`config.mk`:
```
export PLATFORM = ihp-sg13g2
export DESIGN_NAME = al_entry_controller
export DESIGN_NICKNAME = d
export VERILOG_FILES = /design/src/rtl/al_entry_controller.sv
export SDC_FILE = /design/constraint.sdc
export NUM_CORES = 1
export LEC_CHECK = 0
export ABC_AREA = 0
export CORE_UTILIZATION = 62
export CTS_CLUSTER_DIAMETER = 80
export CTS_CLUSTER_SIZE = 4
export DETAILED_ROUTE_END_ITERATION = 7
export DONT_BUFFER_PORTS = 1
export GPL_ROUTABILITY_DRIVEN = 0
export HOLD_SLACK_MARGIN = 0.08
export PLACE_DENSITY = 0.8
export RECOVER_POWER = 25
export SLEW_MARGIN = 10
export SYNTH_ARGS = -nofsm -noshare
export SYNTH_HDL_FRONTEND = slang
export SYNTH_SLANG_ARGS = --single-unit
```
`constraint.sdc`:
```
create_clock -name clk256 -period 1.61 [get_ports clk256]
set_input_delay 0.2415 -clock clk256 [delete_from_list [all_inputs] [get_ports clk256]]
set_output_delay 0.2415 -clock clk256 [all_outputs]
set_load 0.005 [all_outputs]
```
`src/rtl/al_entry_controller.sv`:
```
// al_entry_controller
// Keypad-entry controller for the alarm clock. It consumes strobed keypad
// scancodes and drives the digit shift register, the alarm and time load
// strobes, and the alarm display select. It supports configurable digit
// count, an idle timeout that restarts on each digit, several alarm slots,
// a clear key, and switch-driven commits.
//
// Ports:
//   clk256        in   256 Hz system clock
//   reset         in   synchronous, active-high reset
//   one_second    in   one-cycle pulse per second
//   key[7:0]      in   scancode, qualified by key_valid
//   key_valid     in   one-cycle key strobe
//   set_alarm     in   level switch, rising edge commits entry to the alarm
//   set_time      in   level switch, rising edge commits entry to the time
//   shift         out  pulse per accepted digit
//   load_alarm    out  commit pulse for alarm slot alarm_sel
//   load_new_time out  commit pulse for the current time
//   show_alarm    out  level, display shows alarm slot alarm_sel
//   clear_entry   out  pulse, key register must zero
//   entry_active  out  high while an entry is in progress
//   alarm_sel     out  selected alarm slot
//   digit_count   out  digits accepted in the current entry
module al_entry_controller #(
    parameter int NUM_DIGITS   = 4,
    parameter int TIMEOUT_SECS = 10,
    parameter int NUM_ALARMS   = 1,
    localparam int SEL_W = (NUM_ALARMS > 1) ? $clog2(NUM_ALARMS) : 1,
    localparam int CNT_W = $clog2(NUM_DIGITS + 1)
) (
    input  logic             clk256,
    input  logic             reset,
    input  logic             one_second,
    input  logic [7:0]       key,
    input  logic             key_valid,
    input  logic             set_alarm,
    input  logic             set_time,
    output logic             shift,
    output logic             load_alarm,
    output logic             load_new_time,
    output logic             show_alarm,
    output logic             clear_entry,
    output logic             entry_active,
    output logic [SEL_W-1:0] alarm_sel,
    output logic [CNT_W-1:0] digit_count
);

    // PS/2 set-2 keypad scancodes
    localparam logic [7:0] KP_0            = 8'h70;
    localparam logic [7:0] KP_1            = 8'h69;
    localparam logic [7:0] KP_2            = 8'h72;
    localparam logic [7:0] KP_3            = 8'h7A;
    localparam logic [7:0] KP_4            = 8'h6B;
    localparam logic [7:0] KP_5            = 8'h73;
    localparam logic [7:0] KP_6            = 8'h74;
    localparam logic [7:0] KP_7            = 8'h6C;
    localparam logic [7:0] KP_8            = 8'h75;
    localparam logic [7:0] KP_9            = 8'h7D;
    localparam logic [7:0] KP_STAR         = 8'h7C;
    localparam logic [7:0] KP_MINUS        = 8'h7B;
    localparam logic [7:0] KP_PLUS         = 8'h79;
    localparam logic [7:0] KP_DOT          = 8'h71;
    localparam logic [7:0] KP_KEY_RELEASED = 8'hF0;

    localparam logic [1:0] ST_IDLE  = 2'd0;
    localparam logic [1:0] ST_ENTRY = 2'd1;
    localparam logic [1:0] ST_SHOW  = 2'd2;

    localparam logic [CNT_W-1:0] CNT_FULL = CNT_W'(NUM_DIGITS);
    localparam logic [7:0]       TMR_LOAD = 8'(TIMEOUT_SECS);
    localparam logic [SEL_W-1:0] SEL_LAST = SEL_W'(NUM_ALARMS - 1);

    logic [1:0]       state_q, state_d;
    logic [CNT_W-1:0] cnt_q, cnt_d;
    logic [7:0]       timer_q, timer_d;
    logic [SEL_W-1:0] sel_q, sel_d;
    logic             pend_q, pend_d;
    logic             set_alarm_q, set_time_q;
    logic             shift_q, shift_d;
    logic             load_alarm_q, load_alarm_d;
    logic             load_time_q, load_time_d;
    logic             show_q, show_d;
    logic             clear_q, clear_d;
    logic             active_q, active_d;

    logic key_act, is_digit, full, alarm_rise, time_rise, key_cmd;
    logic do_alarm, do_time;

    always_comb begin
        is_digit = 1'b0;
        case (key)
            KP_0, KP_1, KP_2, KP_3, KP_4,
            KP_5, KP_6, KP_7, KP_8, KP_9: is_digit = 1'b1;
            default:                      is_digit = 1'b0;
        endcase
    end

    assign alarm_rise = set_alarm & ~set_alarm_q;
    assign time_rise  = set_time & ~set_time_q;
    assign full       = (cnt_q == CNT_FULL);

    always_comb begin
        state_d      = state_q;
        cnt_d        = cnt_q;
        timer_d      = timer_q;
        sel_d        = sel_q;
        pend_d       = pend_q;
        shift_d      = 1'b0;
        load_alarm_d = 1'b0;
        load_time_d  = 1'b0;
        clear_d      = 1'b0;
        key_act      = 1'b0;

        // The code following a release prefix is swallowed; its only effect
        // is ending the alarm display.
        if (key_valid) begin
            if (pend_q) begin
                pend_d = 1'b0;
                if (state_q == ST_SHOW) state_d = ST_IDLE;
            end else if (key == KP_KEY_RELEASED) begin
                pend_d = 1'b1;
            end else begin
                key_act = 1'b1;
            end
        end

        // A commit key in this cycle masks any switch edge; set_alarm edge
        // beats set_time edge.
        key_cmd  = key_act & ((key == KP_STAR) | (key == KP_MINUS) | (key == KP_DOT));
        do_alarm = full & ((key_act & (key == KP_STAR)) | (~key_cmd & alarm_rise));
        do_time  = full & ((key_act & (key == KP_MINUS)) |
                           (~key_cmd & ~alarm_rise & time_rise));

        case (state_q)
            ST_IDLE: begin
                if (key_act & is_digit) begin
                    shift_d = 1'b1;
                    cnt_d   = CNT_W'(1);
                    timer_d = TMR_LOAD;
                    state_d = ST_ENTRY;
                end else if (key_act & (key == KP_STAR)) begin
                    state_d = ST_SHOW;
                end else if (key_act & (key == KP_PLUS)) begin
                    sel_d = (sel_q == SEL_LAST) ? '0 : sel_q + SEL_W'(1);
                end
            end
            ST_ENTRY: begin
                if (do_alarm | do_time) begin
                    load_alarm_d = do_alarm;
                    load_time_d  = do_time;
                    cnt_d        = '0;
                    timer_d      = '0;
                    state_d      = ST_IDLE;
                end else if (key_act & (key == KP_DOT)) begin
                    clear_d = 1'b1;
                    cnt_d   = '0;
                    timer_d = '0;
                    state_d = ST_IDLE;
                end else if (key_act & is_digit & ~full) begin
                    shift_d = 1'b1;
                    cnt_d   = cnt_q + CNT_W'(1);
                    timer_d = TMR_LOAD;
                end else if (one_second & ~key_valid & (timer_q != 8'd0)) begin
                    // Any key strobe in this cycle drops the tick.
                    timer_d = timer_q - 8'd1;
                    if (timer_q == 8'd1) begin
                        clear_d = 1'b1;
                        cnt_d   = '0;
                        state_d = ST_IDLE;
                    end
                end
            end
            default: ;  // ST_SHOW: left only via the swallowed release code
        endcase

        show_d   = (state_d == ST_SHOW);
        active_d = (state_d == ST_ENTRY);
    end

    always_ff @(posedge clk256) begin
        if (reset) begin
            state_q      <= ST_IDLE;
            cnt_q        <= '0;
            timer_q      <= '0;
            sel_q        <= '0;
            pend_q       <= 1'b0;
            set_alarm_q  <= 1'b0;
            set_time_q   <= 1'b0;
            shift_q      <= 1'b0;
            load_alarm_q <= 1'b0;
            load_time_q  <= 1'b0;
            show_q       <= 1'b0;
            clear_q      <= 1'b0;
            active_q     <= 1'b0;
        end else begin
            state_q      <= state_d;
            cnt_q        <= cnt_d;
            timer_q      <= timer_d;
            sel_q        <= sel_d;
            pend_q       <= pend_d;
            set_alarm_q  <= set_alarm;
            set_time_q   <= set_time;
            shift_q      <= shift_d;
            load_alarm_q <= load_alarm_d;
            load_time_q  <= load_time_d;
            show_q       <= show_d;
            clear_q      <= clear_d;
            active_q     <= active_d;
        end
    end

    assign shift         = shift_q;
    assign load_alarm    = load_alarm_q;
    assign load_new_time = load_time_q;
    assign show_alarm    = show_q;
    assign clear_entry   = clear_q;
    assign entry_active  = active_q;
    assign alarm_sel     = sel_q;
    assign digit_count   = cnt_q;

endmodule

```
Yosys cells after proc, flatten, opt, wreduce, memory -nomap -nowiden
Cells that the tools add are included.
- bits in registers: 23
- output and inout bits: 10
- add/sub/neg operators: 3
- equality and inequality tests: 24
- multiplexer cells: 40
- bitwise gates (word level): 31
- reduce and logical (&&, ||, !) cells: 9
- operators by type and width (operator ; count):
    $eq A8 B7 Y1 const B ; 14
    $mux W8 ; 5
    $mux W2 ; 10
    $mux W3 ; 6
    $and A1 B1 Y1 ; 16
    $pmux W8 S2 ; 1
    $mux W1 ; 15
    $ne A5 B5 Y1 const B ; 2
    $not A1 Y1 ; 10
    $reduce_or A10 Y1 ; 1
    $eq A8 B1 Y1 const B ; 1
    $eq A8 B8 Y1 const B ; 1
    $reduce_and A4 Y1 ; 2
    $reduce_bool A8 Y1 ; 1
    $sub A8 B1 Y8 const B ; 1
    $pmux W3 S2 ; 1
    $reduce_or A3 Y1 ; 2
    $or A1 B1 Y1 ; 5
    $eq A2 B1 Y1 const B ; 2
    $eq A2 B2 Y1 const B ; 2
    $pmux W2 S2 ; 1
    $add A3 B1 Y3 const B ; 1
    $eq A3 B3 Y1 const B ; 1
    $reduce_and A3 Y1 ; 1
    5 further kinds ; 5

Longest topological paths before layout
Gate-level depths: netlist of the first run.
- depth in word-level cells: 14
- depth in mapped cells: 10

Worst setup path before layout of the first run
No wires, ideal clock.
- path kind: input to register
- start point: in key[2]
- end point: reg cnt_q[0] (netlist: digit_count[0])
- arrival: 1.279 ns
- required time: 1.488 ns
- path slack: 0.209 ns
- cell stages on the path: 8
- path buffers: 2
- cell sequence: buf_8 nor4_1 a22oi_1 a21o_1 a21o_1 buf_4 a21oi_2 mux2_1
- cells in the longest elaborated chain, start to end: 13
- elaborated cells on any way between the ends: 44
- those cells by class: eq/ne: 17; mux: 8; bitwise: 17; reduce/logical: 2
- RTL lines (what ; line ; RTL):
    start: declaration ; 34 ; input logic [7:0] key,
    $eq A8 B8 Y1 ; 120 ; end else if (key == KP_KEY_RELEASED) begin
    $mux W1 ; 120 ;
    $mux W1 ; 117 ; if (pend_q) begin
    $mux W1 ; 116 ; if (key_valid) begin
    $and A1 B1 Y1 ; 129 ; key_cmd = key_act & ((key == KP_STAR) | (key == KP_MINUS) | (key == KP_DOT));
    $not A1 Y1 ; 130, 132 ;
    $and A1 B1 Y1 (2 in a row) ; 132 ; (~key_cmd & ~alarm_rise & time_rise));
    $or A1 B1 Y1 ; 131 ; do_time = full & ((key_act & (key == KP_MINUS)) |
    $and A1 B1 Y1 ; 131 ;
    $or A1 B1 Y1 ; 148 ; if (do_alarm | do_time) begin
    $ne A5 B5 Y1 (no source line) or $mux W3 (tied branches) ; n/a ;
    $reduce_and A4 Y1 (no source line) or $pmux W3 S2 (tied branches) ; n/a ;
    end signal: assignment ; 197 ; cnt_q <= cnt_d;
    end: declaration ; 74 ; logic [CNT_W-1:0] cnt_q, cnt_d;
Several ways; a longest one is shown, not always the timed one.
A chain may end at the register's enable or synchronous reset.

Worst setup path in the final report of the first run
- start point: reg pend_q
- end point: reg cnt_q[0] (netlist: digit_count[0])
- cells in the longest elaborated chain, start to end: 11
- elaborated cells on any way between the ends: 25
- those cells by class: eq/ne: 3; mux: 6; bitwise: 15; reduce/logical: 1
- RTL lines (what ; line ; RTL):
    start: declaration ; 77 ; logic pend_q, pend_d;
    start signal: assignment ; 200 ; pend_q <= pend_d;
    $mux W1 (*) ; 117 ;
    $mux W1 (*) ; 116 ;
    $and A1 B1 Y1 ; 129 ;
    $not A1 Y1 ; 130, 132 ;
    $and A1 B1 Y1 (2 in a row) ; 132 ;
    $or A1 B1 Y1 ; 131 ;
    $and A1 B1 Y1 ; 131 ;
    $or A1 B1 Y1 ; 148 ;
    $ne A5 B5 Y1 (no source line) or $mux W3 (tied branches) ; n/a ;
    $reduce_and A4 Y1 (no source line) or $pmux W3 S2 (tied branches) ; n/a ;
Mark *: on every way between the ends. The rest lies on a longest branch, timed or not.

==> results of run 1 <==
[timing repair]
| item | 4_1_cts | 5_1_grt |
|---|---|---|
| gates resized for setup | 0 | 1 |
| endpoints found under the setup margin | 0 | 1 |
| hold buffers | 0 | 3 |
| setup buffers | 0 | 0 |
| endpoints found under the hold margin | 0 | 9 |
[cells in the final DEF, fill, tap and decap left out, types with 3 or more instances in the layout]
cell	synthesis	layout
a21o_1	5	5
a21oi_2	4	4
nor2b_1	8	8
o21ai_1	12	12
buf_2	0	5
nand4_1	5	5
nor2_1	15	15
nand3_1	15	15
a21oi_1	17	17
inv_1	11	13
and3_1	5	5
nor3_1	8	8
dfrbpq_1	22	22
nand2_1	20	20
tiehi	1	22
nand2b_1	8	8
buf_1	3	5
dlygate4sd3_1	0	3
and2_1	8	8
[cell families (layout without fill, tap and decap cells)]
logic type,after synthesis,count (layout),share of synthesized area
and+or+nand+nor,101,101,0.3485
buffers and inverters,18,26,0.05659
xor gates and xnor gates,1,1,0.005521
other,2,23,0.005521
muxes,2,2,0.01380
AOI/OAI and AO/OA,41,41,0.1601
DFF,22,22,0.4099
[worst paths after layout]
kind	start	endpoint	depth (start not counted)
min	reset	entry_active	1
max	pend_q	digit_count[0]	7
min reg2reg	timer_q[7]	timer_q[7]	2
max reg2reg	pend_q	digit_count[0]	7
[sequential cells by signal (all words and copies together) (netlist names)]
| signal | flops |
|---|---|
| timer_q | 8 |
| shift | 1 |
| show_alarm | 1 |
| pend_q | 1 |
| load_new_time | 1 |
| entry_active | 1 |
| set_alarm_q | 1 |
| digit_count | 3 |
| set_time_q | 1 |
| load_alarm | 1 |
| clear_entry | 1 |
| state_q | 2 |
[report_power, final]
group	internal (mW)	total, mW	switching (mW)
registers	0.738	0.741	0.00256
logic	0.0249	0.0640	0.0391
clock network	0.0660	0.187	0.121
[synthesized netlist by cell type]
cell type	instances	area [sq um]
nor2b_1	8	72.58
a21oi_1	17	154.2
a21oi_2	4	58.06
nand4_1	5	54.43
nand3b_1	2	25.40
a221oi_1	1	14.52
or2_1	1	9.072
mux2_1	2	36.29
nor4_1	3	32.66
nand2b_2	1	14.52
dfrbpq_1	22	1078
inv_1	11	59.88
a21o_1	5	63.50
nor2_1	15	108.9
nand2b_1	8	72.58
tiehi	1	7.258
buf_1	3	21.77
a22oi_1	2	21.70
and4_1	1	14.52
buf_4	3	43.55
nor3_1	8	72.58
and3_1	5	63.50
nand3_1	15	136.1
o21ai_1	12	108.9
tielo	1	7.258
nand2_1	20	145.2
xor2_1	1	14.52
buf_8	1	23.59
nor4_2	1	21.77
and2_1	8	72.58
[metal layers]
metal / track usage / up-vias
Metal5: 0 / -
Metal4: 0.007964 / 0
Metal3: 0.09420 / 83
Metal2: 0.2076 / 585
Metal1: - / 699
[cell type report]
cell class	count	area, sq um	share of cell area
Tie cell	23	166.9	0.05867
Multi-Input combinational cell	145	1399	0.4917
Clock inverter	2	10.89	0.003827
Inverter	11	59.88	0.02105
Clock buffer	5	45.36	0.01594
Sequential cell	22	1078	0.3788
Timing Repair Buffer	8	85.28	0.02997
[critical path, stage by stage, from the launching register on]
cell and delay [ns]:
dfrbpq_1 0.21, nand2b_2 0.16, nor4_2 0.15, nand3b_1 0.15, a21o_1 0.17, a21o_1 0.20, a21oi_2 0.13, mux2_1 0.18
==> out/metrics.cfg, run 1 <==
[global_route]
antenna_found_initial=0
grt_pass1_wl_mm=7.984
gr-total-overflow=0
grt_util_all_layers=0.07352
grt_max_degree=24
first_global_vias=1331

[final_layout]
layout.nets=230
fin_util=0.7259
area_delta_synth_final_pct=8.213
drive_above_1_share=0.05556
fill_cells=194
final_cell_count_no_fill=216
final_area_sq_mm=0.002845
n_antenna_cell=0

[floorplan]
dieArea_sq_mm=0.01002
ios=24
die_h_um=100.1
start_util=0.6708
well_tap_count=0
core_sq_mm=0.003919
die_w_um=100.1
rows=16

[outcome]
violations=fanout limit
status=finished with violations

[cts]
cts_tree=done
clock_latency_ns=0.20
cts_sinks=22
path_clk_slew_ns=0.07
clockRootBuffer=buf_2
clockBufferDepth=2
cts_buffers=5
htreeDepth=2

[critical_path]
critPathCaptureType=flip-flop
cp-start-kind=flip-flop
crit_arrival_ns=1.54
required_ns=1.69
worstPathMaxFanout=7
r2r_slack_ns=0.15
criticalPathCategory=reg2reg

[synthesis]
ys_seq_area_frac=0.4099
synth_seq_cells=22
yosysUniqueCellTypes=30
avgSynthCellArea_sq_um=14.06
netlist_instances=187
syn_area_sq_mm=0.002629
yosysWarnings=1

[sta]
drv_fanout=1
period_minus_slack_ns=1.462
fmax_mhz=684.0
tns_ns=0
drv_slew=0
max_slew_margin=0.8938
rsz0062_at_grt=false
setup_violations=0
hold_slack_ns=0.1075
worst_slew_pin_slew_ns=0.2663
hold_viol=0
period_share=0.9081
finClkSkew_ns=0.01562
setup_slack_ns=0.1480

[detailed_routing]
vias_per_cell=6.329
route.layer.metal2.wl_mm=2.562
drtAntennaViolNets=0
route.metal3.wl_mm=1.920
num_vias=1367
routed_wl_mm=4.899
dr.max_layer_used=Metal4
drt-initial-drc-count=281
routedWlPerCell_um=22.68
detail_route.first_pass.iterations=4
wl_metal4_um=416
drc=0

[hold_path]
hold_path.class=in2reg

[placement]
place_ws_ns=0.1088
portBuffers=0
hpwlAfterDp_mm=3.807
dp_cells=206
placed_area_sq_mm=0.002729

[power_and_ir_drop]
peakVddDrop_mv=3.210
p_leak_nw=76.70
p_total_mw=0.9918
power_density_mw_per_mm2=348.6

[flow_run]
maxCapViolations=0

Power figures use the tool's default switching activity.
==> inputs of run 2 (changes only) <==
Settings changed: CORE_UTILIZATION 62 to 47, PLACE_DENSITY 0.8 to unset.
==> run 2 against run 1 <==
Core utilization decreased by 20 points; power is 4.3% higher; final area is 0.89% lower; worst setup slack lost 0.014 ns; critical endpoint unchanged; largest power group unchanged; flip-flop and latch count unchanged; sequential share of layout area rose by 0.34 points; the flow now finishes without violations.
==> out/metrics.cfg, run 2 (same netlist as run 1, synthesis figures left out) <==
[critical_path]
cpMaxStageDelayCell=nor4_1
required_ns=1.68  ; about the same
slowest_delay_ns=0.23  ; +0.02 ns
r2r_slack_ns=0.13  ; about the same
worstPathMaxFanout=7  ; unchanged
crit_top_cell=a21o_1
crit_chain=nand2b_2 > nor4_1 > a22oi_1 > a21o_1 > a21o_1 > a21oi_2 > mux2_1
cp-start-kind=flip-flop
crit_arrival_ns=1.54  ; about the same
criticalPathCategory=reg2reg
critPathCaptureType=flip-flop

[floorplan]
ios=24  ; unchanged
rows=19  ; +3
die_w_um=109.8  ; +9.7%
start_util=0.4920  ; -0.1788
die_h_um=109.8  ; +9.7%
well_tap_count=0  ; unchanged
core_sq_mm=0.005343  ; +36%
dieArea_sq_mm=0.01205  ; +20%

[placement]
portBuffers=0  ; unchanged
dp_cells=207  ; +0.49%
hpwlAfterDp_mm=3.641  ; -4.4%

[final_layout]
fin_util=0.5277  ; -0.1983
largest_reg_flops=8  ; unchanged
layout_common_cells=dfrbpq_1 (22), tiehi (22), nand2_1 (20)
multi_input_area_sq_mm=0.001388  ; -0.78%
top_register=timer_q
fill_cells=311  ; +60%
layout.nets=228  ; -0.87%
final_cell_count_no_fill=214  ; -0.93%
area_delta_synth_final_pct=7.246
layout.area.seq_sq_mm=0.001078  ; unchanged
n_antenna_cell=0  ; unchanged
drive_above_1_share=0.05140  ; -0.004154

[sta]
hold_slack_ns=0.1061  ; -0.001365 ns
setup_violations=0  ; unchanged
fmax_mhz=677.3  ; -0.98%
max_slew_margin=0.8921  ; -0.001688
finClkSkew_ns=0.005801  ; -0.009815 ns
drv_slew=0  ; unchanged
drv_fanout=0  ; -1
worst_slew_pin_slew_ns=0.2705  ; +0.004234 ns
rsz0062_at_grt=false
hold_viol=0  ; unchanged
period_share=0.9171  ; +0.008983
period_minus_slack_ns=1.476  ; +0.01446 ns
tns_ns=0  ; unchanged

[global_route]
gr-total-overflow=0  ; unchanged
grt_max_degree=24  ; unchanged
grt_util_all_layers=0.05448  ; -0.01904
antenna_found_initial=0  ; unchanged
grt_pass1_wl_mm=7.387  ; -7.5%
first_global_vias=1278  ; -4.0%

[detailed_routing]
drc=0  ; unchanged
routedWlPerCell_um=20.91  ; -7.8%
drt-initial-drc-count=86  ; -69%
route.layer.metal2.wl_mm=2.371  ; -7.5%
wl_metal4_um=208  ; -50%
routed_wl_mm=4.475  ; -8.7%
vias_per_cell=6.201  ; -2.0%
route.metal3.wl_mm=1.895  ; -1.3%
detail_route.first_pass.iterations=4  ; unchanged
num_vias=1327  ; -2.9%
drtAntennaViolNets=0  ; unchanged

[power_and_ir_drop]
p_leak_nw=166.1  ; +120%
power.switching_mw=0.1515  ; -6.8%
peakVddDrop_mv=5.292  ; +65%
power_frac_seq=0.721  ; -0.026
clockPowerShare=0.225  ; +0.037
p_int_mw=0.8827  ; +6.5%
power_density_mw_per_mm2=366.9  ; +5.2%
switching_share=0.1465  ; -0.01747
p_comb_frac=0.053  ; -0.012

[cts]
clockRootBuffer=buf_4
cts_tree=done
postCtsSetupRepairBufs=0  ; unchanged
cts_buffers=5  ; unchanged
htreeDepth=2  ; unchanged
clock_latency_ns=0.19  ; about the same
cts-resized-gates=0  ; unchanged
path_clk_slew_ns=0.04  ; -0.03 ns
clockBufferDepth=2  ; unchanged
cts_sinks=22  ; unchanged
ctsHoldBuffers=0  ; unchanged

[outcome]
status=finished, final reports clean

[flow_run]
maxCapViolations=0  ; unchanged

[hold_path]
hold_path.class=in2reg

[run 2: final cells by class]
class	count	share of cell area
multi-input cells	145	0.4923
flip-flops and latches	22	0.3822
tie cells	23	0.05920
clock buffers	5	0.02574
inverters	11	0.02124
repair buffers	6	0.01544
clock inverters	2	0.003861
[run 2: power groups by stage]
| stage | Sequential [mW] | Combinational, mW | Clock, mW |
|---|---|---|---|
| floorplan | 0.755 | 0.0518 | 0 |
| global placement | 0.756 | 0.0525 | 0 |
| detailed placement | 0.756 | 0.0535 | 0 |
| CTS | 0.746 | 0.0538 | 0.246 |
| global route | 0.745 | 0.0620 | 0.267 |
| finish | 0.746 | 0.0551 | 0.233 |
[run 2: worst paths after layout]
| check | startpoint | end | cells past startpoint |
|---|---|---|---|
| setup / recovery | pend_q | digit_count[0] | 7 |
| hold reg to reg | timer_q[7] | timer_q[7] | 2 |
| setup reg to reg | pend_q | digit_count[0] | 7 |
| hold / removal | reset | timer_q[4] | 1 |
[run 2: per-stage QoR]
step	total power, mW	setup slack (ns)	cell area, sq um
floorplan	0.8066	0.2092	2781
global placement	0.8080	0.2087	2736
detailed placement	0.8091	0.1450	2736
CTS	1.045	0.1277	2820
global route	1.074	0.06274	2820
finish	1.034	0.1335	2820
[run 2: metal layers]
| layer | track usage | share of wire | vias to the layer above |
|---|---|---|---|
| Metal1 | - | - | 696 |
| Metal2 | 0.1443 | 0.53 | 597 |
| Metal3 | 0.08195 | 0.42 | 34 |
| Metal4 | 0 | 0.046 | 0 |
| Metal5 | 0 | 0 | - |
[run 2: critical path, delay by kind of cell, from the launching register on]
family	cells	cell delay, ns
AOI/OAI and AO/OA	4	0.62
and+or+nand+nor	2	0.37
DFF	1	0.19
muxes	1	0.18
==> inputs of run 3 (changes only) <==
Settings changed: CAP_MARGIN set to 20, CORE_MARGIN set to 35, RECOVER_POWER 25 to unset.
==> run 3 against run 2 <==
Sequential power about the same; critical path depth unchanged; final area up 0.26%; count of clock-buffer cells in the layout unchanged; register-to-register slack worse by 0.03 ns; combinational power up 0.9%; hold slack worse by 0.0056 ns; power up 0.34%; worst setup slack worse by 0.027 ns; global-route usage down 2.2 points; flip-flop and latch count unchanged; clock power about the same; critical path type unchanged; critical endpoint unchanged; largest power group unchanged.
==> out/metrics.cfg, run 3 (same netlist as run 1, synthesis figures left out) <==
[global_route]
antenna_found_initial=0  ; unchanged
grt_pass1_wl_mm=7.941  ; +7.5%
grt_max_degree=24  ; unchanged
gr-total-overflow=0  ; unchanged
grt_util_all_layers=0.03262  ; -0.02186
first_global_vias=1269  ; -0.70%

[cts]
ctsHoldBuffers=0  ; unchanged
postCtsSetupRepairBufs=0  ; unchanged
htreeDepth=2  ; unchanged
cts_tree=done
clock_latency_ns=0.19  ; about the same
clockBufferDepth=2  ; unchanged
clockRootBuffer=buf_4
cts_buffers=5  ; unchanged
cts_sinks=22  ; unchanged
cts-resized-gates=0  ; unchanged
path_clk_slew_ns=0.05  ; about the same

[detailed_routing]
drt-initial-drc-count=144  ; +67%
route.metal3.wl_mm=2.103  ; +11%
drc=0  ; unchanged
route.layer.metal2.wl_mm=2.826  ; +19%
drtAntennaViolNets=0  ; unchanged
routed_wl_mm=5.084  ; +14%
wl_metal4_um=154  ; -26%
vias_per_cell=6.014  ; -3.0%
detail_route.first_pass.iterations=4  ; unchanged
num_vias=1293  ; -2.6%
routedWlPerCell_um=23.65  ; +13%

[hold_path]
worstHoldPathCells=1  ; unchanged
hold_path.class=in2reg

[critical_path]
worstPathMaxFanout=7  ; unchanged
cpMaxStageDelayCell=nor4_1
reg2reg_depth=7  ; unchanged
cp-start-kind=flip-flop
crit_arrival_ns=1.58  ; +0.04 ns
crit_chain=nand2b_2 > nor4_1 > a22oi_1 > a21o_1 > a21o_1 > a21oi_2 > mux2_1
crit_buf_inv=0  ; unchanged
critPathCaptureType=flip-flop
worstSetupPathDepth=7  ; unchanged
crit_top_cell=a21o_1
slowest_delay_ns=0.24  ; about the same
criticalPathCategory=reg2reg
required_ns=1.68  ; about the same
critPathTopFamily=compound AO/OA/AOI/OAI gates

[final_layout]
layout.nets=229  ; +0.44%
area_delta_synth_final_pct=7.523
final_cell_count_no_fill=215  ; +0.47%
fill_cells=328  ; +5.5%
drive_above_1_share=0.05116  ; -0.0002391
layout_common_cells=dfrbpq_1 (22), tiehi (22), nand2_1 (20)
n_antenna_cell=0  ; unchanged
largest_reg_flops=8  ; unchanged
top_register=timer_q

[sta]
period_minus_slack_ns=1.504  ; +0.02729 ns
rsz0062_at_grt=false
tns_ns=0  ; unchanged
worst_slew_pin_slew_ns=0.2781  ; +0.007611 ns
hold_slack_ns=0.1005  ; -0.005611 ns
period_share=0.9340  ; +0.01695
hold_viol=0  ; unchanged
finClkSkew_ns=0.006914  ; +0.001113 ns
setup_violations=0  ; unchanged
fmax_mhz=665.0  ; -1.8%
drv_fanout=0  ; unchanged
max_slew_margin=0.8891  ; -0.003035
drv_slew=0  ; unchanged

[power_and_ir_drop]
peakVddDrop_mv=3.683  ; -30%
power_density_mw_per_mm2=367.1  ; about the same
p_leak_nw=161.8  ; -2.6%

[flow_run]
maxCapViolations=0  ; unchanged

[placement]
portBuffers=0  ; unchanged
dp_cells=208  ; +0.48%
hpwlAfterDp_mm=4.080  ; +12%

[outcome]
status=finished, final reports clean

[floorplan]
die_w_um=144.8  ; +32%
well_tap_count=0  ; unchanged
dieArea_sq_mm=0.02096  ; +74%
rows=19  ; unchanged
die_h_um=144.8  ; +32%
ios=24  ; unchanged
start_util=0.4920  ; unchanged
core_sq_mm=0.005343  ; unchanged

## run 3: where the power goes
| group | internal (mW) | switching [mW] | total (mW) |
|---|---|---|---|
| logic | 0.0208 | 0.0348 | 0.0556 |
| clock network | 0.118 | 0.118 | 0.236 |
| registers | 0.744 | 0.00244 | 0.746 |
## run 3: final timing paths
kind / slack, ns / start / endpoint
max: 0.11 / pend_q / digit_count[0]
min: 0.10 / reset / set_time_q
max reg2reg: 0.11 / pend_q / digit_count[0]
min reg2reg: 0.28 / timer_q[7] / timer_q[7]
## run 3: routing by layer
layer / track usage / vias up / part of all wire
Metal4: 0 / 0 / 0.030
Metal3: 0.04888 / 28 / 0.41
Metal1: - / 697 / -
Metal2: 0.08549 / 568 / 0.56
Metal5: 0 / - / 0
## run 3: area by class of cell
type                    count  area, sq um  area share
multi-input cells         145         1388      0.4910
inverters                  11        59.88     0.02118
clock buffers               5        72.58     0.02567
flip-flops and latches     22         1078      0.3813
tie cells                  23        166.9     0.05905
repair buffers              7        50.80     0.01797
clock inverters             2        10.89    0.003851
## run 3: worst reg2reg max path: cells and delay by family, from the launching register on
family / cells / stage delay [ns]
multiplexers: 1 / 0.18
AO/OA/AOI/OAI: 4 / 0.64
flip-flops: 1 / 0.19
AND/OR/NAND/NOR: 2 / 0.39
## run 3: stage by stage
stage | total power, mW | area, sq um | util | setup slack (ns)
2_1_floorplan | 0.8066 | 2781 | - | 0.2092
3_3_place_gp | 0.8081 | 2743 | 0.5134 | 0.2054
3_5_place_dp | 0.8092 | 2743 | 0.5134 | 0.1454
4_1_cts | 1.050 | 2827 | 0.5290 | 0.1189
5_1_grt | 1.077 | 2827 | 0.5290 | 0.05179
6_report | 1.038 | 2827 | 0.5290 | 0.1062
